===== src/rtl/execute.sv =====
// Execute stage: single-cycle ALU plus a 32-iteration restoring divider.
// Shared uop/register types live in execute_pkg, defined here so the file stays self-contained.
package execute_pkg;
    localparam int RV_XLEN = 32;

    typedef logic [RV_XLEN-1:0] t_rv_reg_data;

    typedef enum logic [3:0] {
        OP_ADD, OP_SUB, OP_AND, OP_OR, OP_XOR, OP_SLL, OP_SRL, OP_SRA,
        OP_SLT, OP_SLTU, OP_DIV, OP_DIVU, OP_REM, OP_REMU
    } t_uop;

    typedef enum logic {OP_REG, OP_IMM} t_optype;

    typedef struct packed {
        t_optype      optype;
        t_rv_reg_data opimm;
    } t_src;

    typedef struct packed {
        logic       valid;
        t_uop       uop;
        logic [4:0] rd;
        t_src [1:0] src;
    } t_uinstr;

    function automatic logic is_div(input t_uop u);
        return (u == OP_DIV) || (u == OP_DIVU) || (u == OP_REM) || (u == OP_REMU);
    endfunction
endpackage

module execute
    import execute_pkg::*;
#(
    parameter int XLEN = 32
) (
    input  logic               clk,
    input  logic               reset,
    input  t_uinstr            uinstr_rd1,
    input  t_rv_reg_data [1:0] rddatas_rd1,
    input  logic               br_mispred_rb1,
    output logic               stall_ex0,
    output t_uinstr            uinstr_ex1,
    output t_rv_reg_data       result_ex1
);
    localparam int SHW = $clog2(XLEN);
    localparam logic [4:0] CNT_LAST = 5'(XLEN - 1);

    typedef enum logic {IDLE, BUSY} t_state;

    t_state            state, state_nxt;
    logic [4:0]        cnt;
    logic [XLEN-1:0]   op1, op2, alu;
    logic [SHW-1:0]    shamt;
    logic              div_req, accept, div_signed;

    t_uinstr           div_uop;
    logic [XLEN-1:0]   dvsr_r, rem_r, quo_r, dividend_r;
    logic              neg_q, neg_r, div_zero, is_rem;
    logic [XLEN:0]     shifted, diff;
    logic              ge;
    logic [XLEN-1:0]   rem_n, quo_n, q_fix, r_fix, div_res;

    assign op1   = (uinstr_rd1.src[0].optype == OP_REG) ? rddatas_rd1[0] : uinstr_rd1.src[0].opimm;
    assign op2   = (uinstr_rd1.src[1].optype == OP_REG) ? rddatas_rd1[1] : uinstr_rd1.src[1].opimm;
    assign shamt = op2[SHW-1:0];

    assign div_req    = uinstr_rd1.valid && is_div(uinstr_rd1.uop);
    assign accept     = (state == IDLE) && div_req && !br_mispred_rb1;
    assign div_signed = (uinstr_rd1.uop == OP_DIV) || (uinstr_rd1.uop == OP_REM);

    always_comb begin
        alu = '0;
        case (uinstr_rd1.uop)
            OP_ADD:  alu = op1 + op2;
            OP_SUB:  alu = op1 - op2;
            OP_AND:  alu = op1 & op2;
            OP_OR:   alu = op1 | op2;
            OP_XOR:  alu = op1 ^ op2;
            OP_SLL:  alu = op1 << shamt;
            OP_SRL:  alu = op1 >> shamt;
            OP_SRA:  alu = $signed(op1) >>> shamt;
            OP_SLT:  alu = {{(XLEN-1){1'b0}}, $signed(op1) < $signed(op2)};
            OP_SLTU: alu = {{(XLEN-1){1'b0}}, op1 < op2};
            default: alu = '0;
        endcase
    end

    // One restoring step on magnitudes; the last step feeds sign fix-up directly.
    always_comb begin
        shifted = {rem_r, quo_r[XLEN-1]};
        diff    = shifted - {1'b0, dvsr_r};
        ge      = !diff[XLEN];
        rem_n   = ge ? diff[XLEN-1:0] : shifted[XLEN-1:0];
        quo_n   = {quo_r[XLEN-2:0], ge};
        q_fix   = neg_q ? (~quo_n + 1'b1) : quo_n;
        r_fix   = neg_r ? (~rem_n + 1'b1) : rem_n;
        if (div_zero) begin
            q_fix = '1;
            r_fix = dividend_r;
        end
        div_res = is_rem ? r_fix : q_fix;
    end

    always_ff @(posedge clk or posedge reset) begin
        if (reset) state <= IDLE;
        else       state <= state_nxt;
    end

    always_comb begin
        state_nxt = state;
        stall_ex0 = 1'b0;
        case (state)
            IDLE: begin
                if (accept) state_nxt = BUSY;
                stall_ex0 = div_req && !br_mispred_rb1;
            end
            BUSY: begin
                if (br_mispred_rb1 || cnt == CNT_LAST) state_nxt = IDLE;
                stall_ex0 = (cnt != CNT_LAST) && !br_mispred_rb1;
            end
            default: state_nxt = IDLE;
        endcase
        if (reset) stall_ex0 = 1'b0;
    end

    always_ff @(posedge clk or posedge reset) begin
        if (reset) begin
            cnt        <= '0;
            uinstr_ex1 <= '0;
            result_ex1 <= '0;
            div_uop    <= '0;
            dvsr_r     <= '0;
            rem_r      <= '0;
            quo_r      <= '0;
            dividend_r <= '0;
            neg_q      <= 1'b0;
            neg_r      <= 1'b0;
            div_zero   <= 1'b0;
            is_rem     <= 1'b0;
        end else begin
            uinstr_ex1.valid <= 1'b0;
            if (!br_mispred_rb1) begin
                if (state == IDLE && uinstr_rd1.valid) begin
                    if (div_req) begin
                        cnt        <= '0;
                        div_uop    <= uinstr_rd1;
                        dividend_r <= op1;
                        rem_r      <= '0;
                        quo_r      <= (div_signed && op1[XLEN-1]) ? (~op1 + 1'b1) : op1;
                        dvsr_r     <= (div_signed && op2[XLEN-1]) ? (~op2 + 1'b1) : op2;
                        neg_q      <= div_signed && (op1[XLEN-1] ^ op2[XLEN-1]);
                        neg_r      <= div_signed && op1[XLEN-1];
                        div_zero   <= (op2 == '0);
                        is_rem     <= (uinstr_rd1.uop == OP_REM) || (uinstr_rd1.uop == OP_REMU);
                    end else begin
                        uinstr_ex1 <= uinstr_rd1;
                        result_ex1 <= alu;
                    end
                end else if (state == BUSY) begin
                    cnt   <= cnt + 1'b1;
                    rem_r <= rem_n;
                    quo_r <= quo_n;
                    if (cnt == CNT_LAST) begin
                        uinstr_ex1 <= div_uop;
                        result_ex1 <= div_res;
                    end
                end
            end
        end
    end

    // Upstream must hold off while the divider is busy; such a uop is ignored.
    assert property (@(posedge clk) disable iff (reset)
        !(state == BUSY && uinstr_rd1.valid && !br_mispred_rb1));

endmodule


===== config.mk =====
export PLATFORM = asap7
export DESIGN_NAME = execute
export DESIGN_NICKNAME = d
export VERILOG_FILES = /design/src/rtl/execute.sv
export SDC_FILE = /design/constraint.sdc
export NUM_CORES = 2
export LEC_CHECK = 0
export BUFFER_PORTS_ARGS = -buffer_cell BUFx4_ASAP7_75t_R
export CAP_MARGIN = 20
export CORE_MARGIN = 1
export CORE_UTILIZATION = 50
export CORNER = TC
export CTS_BUF_LIST = BUFx8_ASAP7_75t_R
export DETAILED_ROUTE_END_ITERATION = 8
export PLACE_DENSITY = 0.7
export SLEW_MARGIN = 10
export SYNTH_ARGS = -nofsm -noshare
export SYNTH_HDL_FRONTEND = slang
export SYNTH_SLANG_ARGS = --single-unit

===== constraint.sdc =====
# times in ps, capacitances in fF
create_clock -name clk -period 1260 [get_ports clk]
set_input_delay 189 -clock clk [delete_from_list [all_inputs] [get_ports clk]]
set_output_delay 189 -clock clk [all_outputs]
set_load 0.5 [all_outputs]

[After elaboration in Yosys (flattened, before gate mapping)]
Cells that the tools add are included.
Storage, ports and cells
  logic and storage cells: 123
  bits of input ports: 143
  bits in latches: 0
  flip-flop bits (word level): 322
  memories kept: 0
  memory bits (writable): 0
  ROM bits: 0
Operators by class
  $lt $le $gt $ge: 2
  add/sub/neg operators: 8
  multipliers: 0
  muxes and demuxes: 34
  shift operators: 3
  equal/unequal tests: 17
  bitwise gates (word level): 10
  div/mod/pow operators: 0
  reduce and logical (&&, ||, !) cells: 24
Operator list (count)
  $mux W32: 20
  $mux W76: 5
  $pmux W32 S10: 1
  $add A32 B1 Y32 const B: 4
  $not A32 Y32: 4
  $lt A32 B32 Y1: 2
  $sub A33 B32 Y33: 1
  $add A32 B32 Y32: 1
  $and A32 B32 Y32: 1
  $logic_not A32 Y1: 1
  $or A32 B32 Y32: 1
  $shl A32 B5 Y32: 1
  $shr A32 B5 Y32: 1
  $sshr A32 B5 Y32: 1
  $sub A32 B32 Y32: 1
  $xor A32 B32 Y32: 1
  $eq A4 B4 Y1 const B: 6
  $eq A4 B3 Y1 const B: 4
  $mux W5: 3
  $logic_and A1 B1 Y1: 9
  $eq A4 B2 Y1 const B: 2
  $logic_or A1 B1 Y1: 6
  $reduce_and A3 Y1: 2
  $add A5 B1 Y5 const B: 1
  12 further kinds: 19

[Depth between registers and ports, before layout]
  word-level depth: 10
  gate-level depth with buffers: 31

[Least setup slack after synthesis]
No wires, ideal clock.
  path type: in2reg
  start point: input uinstr_rd1[65] (netlist name)
  end point: register result_ex1[31]
  library setup time: 22.4 ps
  required time: 1237.6 ps
  path slack: 238.1 ps
  cell stages on the path: 31
  path buffers: 8
  data arrival time: 999.4 ps
  path through: BUFx6f INVx3 BUFx2 BUFx2 AOI21x1 BUFx2 BUFx2 BUFx2 BUFx2 BUFx2 NOR2x1 FAx1 INVx1 FAx1 MAJx2 OA211x2 AO21x1 AO21x1 AO21x1 AO21x1 AO21x1 AOI21x1 MAJx2 MAJx2 MAJx2 FAx1 AO221x1 AO221x1 AOI221x1 AO21x1 AOI21x1
On the way
  longest elaborated chain between the ends: 5
  elaborated cells on any way between the ends: 12
Ends and longest elaborated chain
  start: declaration: RTL line 39  | input t_uinstr uinstr_rd1,
  $mux W32 (*): RTL line 65  | assign op2 = (uinstr_rd1.src[1].optype == OP_REG) ? rddatas_rd1[1] : uinstr_rd1.src[1].opimm;
  $sub A32 B32 Y32 (tied with other cells): RTL line 76  | OP_SUB: alu = op1 - op2;
  $pmux W32 S10 (*): RTL line 74  | case (uinstr_rd1.uop)
  $mux W32 (*): RTL line 145  | if (div_req) begin
  $mux W32 (*): RTL line 144  | if (state == IDLE && uinstr_rd1.valid) begin
  end signal: assignment: RTL line 158  | result_ex1 <= alu;
  end signal: assignment: RTL line 166  | result_ex1 <= div_res;
  end: declaration: RTL line 44  | output t_rv_reg_data result_ex1
Every way passes the cells marked *; elsewhere a longest branch is shown, timed or not. The select of a mux whose other input is x is not followed.
A chain may end at the register's enable or synchronous reset.

[Worst setup path in the final report]
Same ends and word-level chain as after synthesis.

==> flow_summary_export.csv <==
group,metric,value,unit
status,status,"finished, final reports clean",
synth,yosys.area_share.simple,23.12,%
routing,routed_wl,14860,um
hold_path,hold_class,"reg -> reg",
final_layout,nNetsFinal,4356,
setup_path,start_kind,"primary input",
setup_path,setup.worst_path.end,"result_ex1[31]",
synth,synthAdderAreaFrac,1.893,%
floorplanning,die_y,32.65,um
power_and_ir_drop,ir_worst_vdd,2.071,mV
cts,cts_resized,0,
floorplanning,num_rows,113,
sta,fmax,1136,MHz
global_route,grt_pass1_vias,33460,
routing,detail-route-antenna-nets,0,
setup_path,critical_path_class,"in -> reg",
routing,vias_per_cell,8.900,
setup_path,cp-end-kind,"register",
synth,synth-compound-area-share,33.60,%
synth,synth_xor_area_share,7.545,%
setup_path,cp_max_fo,46,
final_layout,drive_gt1_share,40.95,%
final_layout,layout-area-overhead-vs-synth,8.476,%
global_route,track_usage,16.05,%
synth,netlist_area,469.8,sq um
synth,synth_comb_area_leader,"compound AO/OA/AOI/OAI gates",
run,maxCapViolations,0,
sta,slew_headroom,9.685,%
cts,clkSlewWorstSetupHoldPaths,15,ps
placement,port-buffer-count,251,
sta,tightest_slew,289.0,ps
sta,rsz0062_at_grt,"no",
cts,clk_path_buf_depth,3,
floorplanning,num_io_pins,252,
placement,gp_congestion,0.7007,
routing,drt_pre_antenna_iters,4,
sta,whs,56.69,ps
sta,finalHoldViolCount,0,
setup_path,r2r_end,"result_ex1[19]",
sta,drv_slew,0,
setup_path,crit_path_start,"uinstr_rd1[65]",
routing,wl_per_cell,3.290,um
global_route,grt_max_degree,91,
setup_path,arrival,951,ps
final_layout,mostFrequentLayoutCells,"500 x AO21x1, 394 x AND2x2, 322 x DFFASRHQNx1, 322 x TIEHIx1, 321 x INVx1",
cts,hold_buffers,0,
final_layout,layout_commonest_cell,"AO21x1",
sta,fin_crit_sh,69.88,%
power_and_ir_drop,power.density,4126,nW/um^2
sta,setup_ws,379.6,ps
synth,yosys_register_bits,322,
cts,cts_setup_buffers,0,
synth,avgSynthCellArea,0.1219,sq um
setup_path,r2r_start,"dvsr_r[0]",
global_route,grt_pass1_wl,21120,um
synth,yosysWarnings,1,
setup_path,r2r_cells,16,
sta,setup_viol,0,
setup_path,ff2ff_setup_slack,393,ps
setup_path,required,1331,ps
cts,h-tree-depth,2,
synth,yosysUniqueCellTypes,44,
synth,synth_flop_cell,"DFFASRHQNx1",
routing,drcViolationCount,0,
global_route,grt.overflow.total,0,
routing,via_count,40180,
cts,clock_latency,92,ps
final_layout,n_antenna_cell,0,
cts,numCtsBuffers,42,
cts,cts_tree,"done",
floorplanning,coreArea,934.2,sq um
synth,ys_seq_area_share,25.98,%
placement,dpl.hpwl,11090,um
placement,dp_slack,302.7,ps
floorplanning,die_w,32.65,um
sta,finalCriticalPeriod,880.4,ps
power_and_ir_drop,leakagePower,387.2,nW
floorplanning,dieArea,1066,sq um
cts,cts_sinks,322,
synth,syn_inst,3855,
cts,cts_root_buffer,"BUFx8",
routing,drt_iter0_markers,1272,
floorplanning,start_util,50.29,%
synth,async_flop_share,100.0,%
sta,tns,0,ps
sta,skew,6.367,ps
through the flow:
stage | instances | utilization, % | total power, W | cell area (sq um)
3_3_place_gp | 4445 | 53.46 | 0.001831 | 499.4
4_1_cts | 4514 | 54.50 | 0.002087 | 509.1
3_5_place_dp | 4446 | 53.48 | 0.001838 | 499.6
5_1_grt | 4515 | 54.55 | 0.002164 | 509.6
2_1_floorplan | 4176 | - | 0.001617 | 483.8
6_report | 4515 | 54.55 | 0.002103 | 509.6
power by group:
group	internal [W]	switching (W)	leakage [nW]
logic	0.000664	0.000684	318
clock network	0.000133	0.000118	12.5
registers	0.000409	0.0000945	57.2
worst max-delay path, cell delays in order:
cell,delay [ps]
BUFx4,40
INVx3,71
AOI21x1,35
NOR2x1,22
FAx1,28
INVx1,20
FAx1,27
MAJx2,36
OA211x2,34
AO21x1,34
AO21x1,35
AO21x1,33
AO21x1,33
AO21x1,32
AOI21x1,17
MAJx2,29
MAJx2,26
MAJx2,26
FAx1,38
AO221x1,31
AO221x1,23
AOI221x1,14
AO21x1,33
AOI21x1,13
worst min path at each step:
stage	start	end	slack (ps)	depth (start not counted)
after floorplan	div_uop[75]	div_uop[75]	54	1
after global placement	div_uop[75]	div_uop[75]	56	1
after detailed placement	div_uop[75]	div_uop[75]	56	1
after CTS	div_uop[74]	div_uop[74]	56	1
after global routing	div_uop[74]	div_uop[74]	58	1
final	div_uop[74]	div_uop[74]	57	1
routing by layer:
metal	GRT usage [%]	wire (um)	share of wire [%]	vias up
M1	-	-	-	13980
M5	4.242	657	4.4	6
M6	0	8	0.054	0
M7	0	0	0	-
M4	6.268	2375	16	447
M3	31.35	6938	47	3639
M2	36.87	4876	33	22120
logic make-up after synthesis:
family / Yosys count
and+or+nand+nor: 1193
buffers and inverters: 630
DFF: 322
AOI/OAI and AO/OA: 1423
adders and majority gates: 65
xor gates and xnor gates: 221
other: 1
Yosys cell counts, drive strengths merged (5+ instances only):
cell / n / area (sq um)
AND2: 395 / 34.61
AND3: 124 / 10.85
AND4: 55 / 5.613
AND5: 12 / 1.400
AO21: 503 / 44.00
AO211: 6 / 1.400
AO22: 41 / 5.380
AO221: 137 / 19.97
AO31: 15 / 3.499
AO32: 47 / 5.482
AOI21: 105 / 12.25
AOI211: 19 / 3.324
AOI22: 7 / 1.021
AOI221: 9 / 1.837
BUF: 315 / 23.07
DFFASRHQN: 322 / 122.1
FA: 5 / 1.021
INV: 315 / 13.81
MAJ: 60 / 7.873
NAND2: 135 / 11.81
NAND3: 14 / 2.245
NOR2: 112 / 9.798
NOR3: 16 / 2.566
OA21: 313 / 31.94
OA211: 138 / 16.10
OA22: 7 / 1.021
OA31: 7 / 1.531
OAI21: 37 / 4.316
OAI22: 25 / 3.645
OR2: 196 / 17.15
OR3: 90 / 7.873
OR4: 31 / 3.164
OR5: 13 / 1.516
XNOR2: 186 / 29.83
XOR2: 35 / 5.613
flip-flops by register name (all words and copies together) (netlist names):
register and cells:
cnt 5, div_uop 76, div_zero 1, dividend_r 32, dvsr_r 32, is_rem 1
neg_q 1, neg_r 1, quo_r 32, rem_r 32, result_ex1 32, state 1
uinstr_ex1 76
final cells by class:
type | instances | area [sq um]
inverters | 315 | 13.88
well taps | 283 | 8.252
flip-flops and latches | 322 | 122.1
tie cells | 322 | 14.08
clock inverters | 20 | 1.152
multi-input cells | 2902 | 310.8
clock buffers | 48 | 8.398
repair buffers | 303 | 30.92
fillers | 5284 | 424.6
No activity file was read; power rests on OpenSTA's default activity.
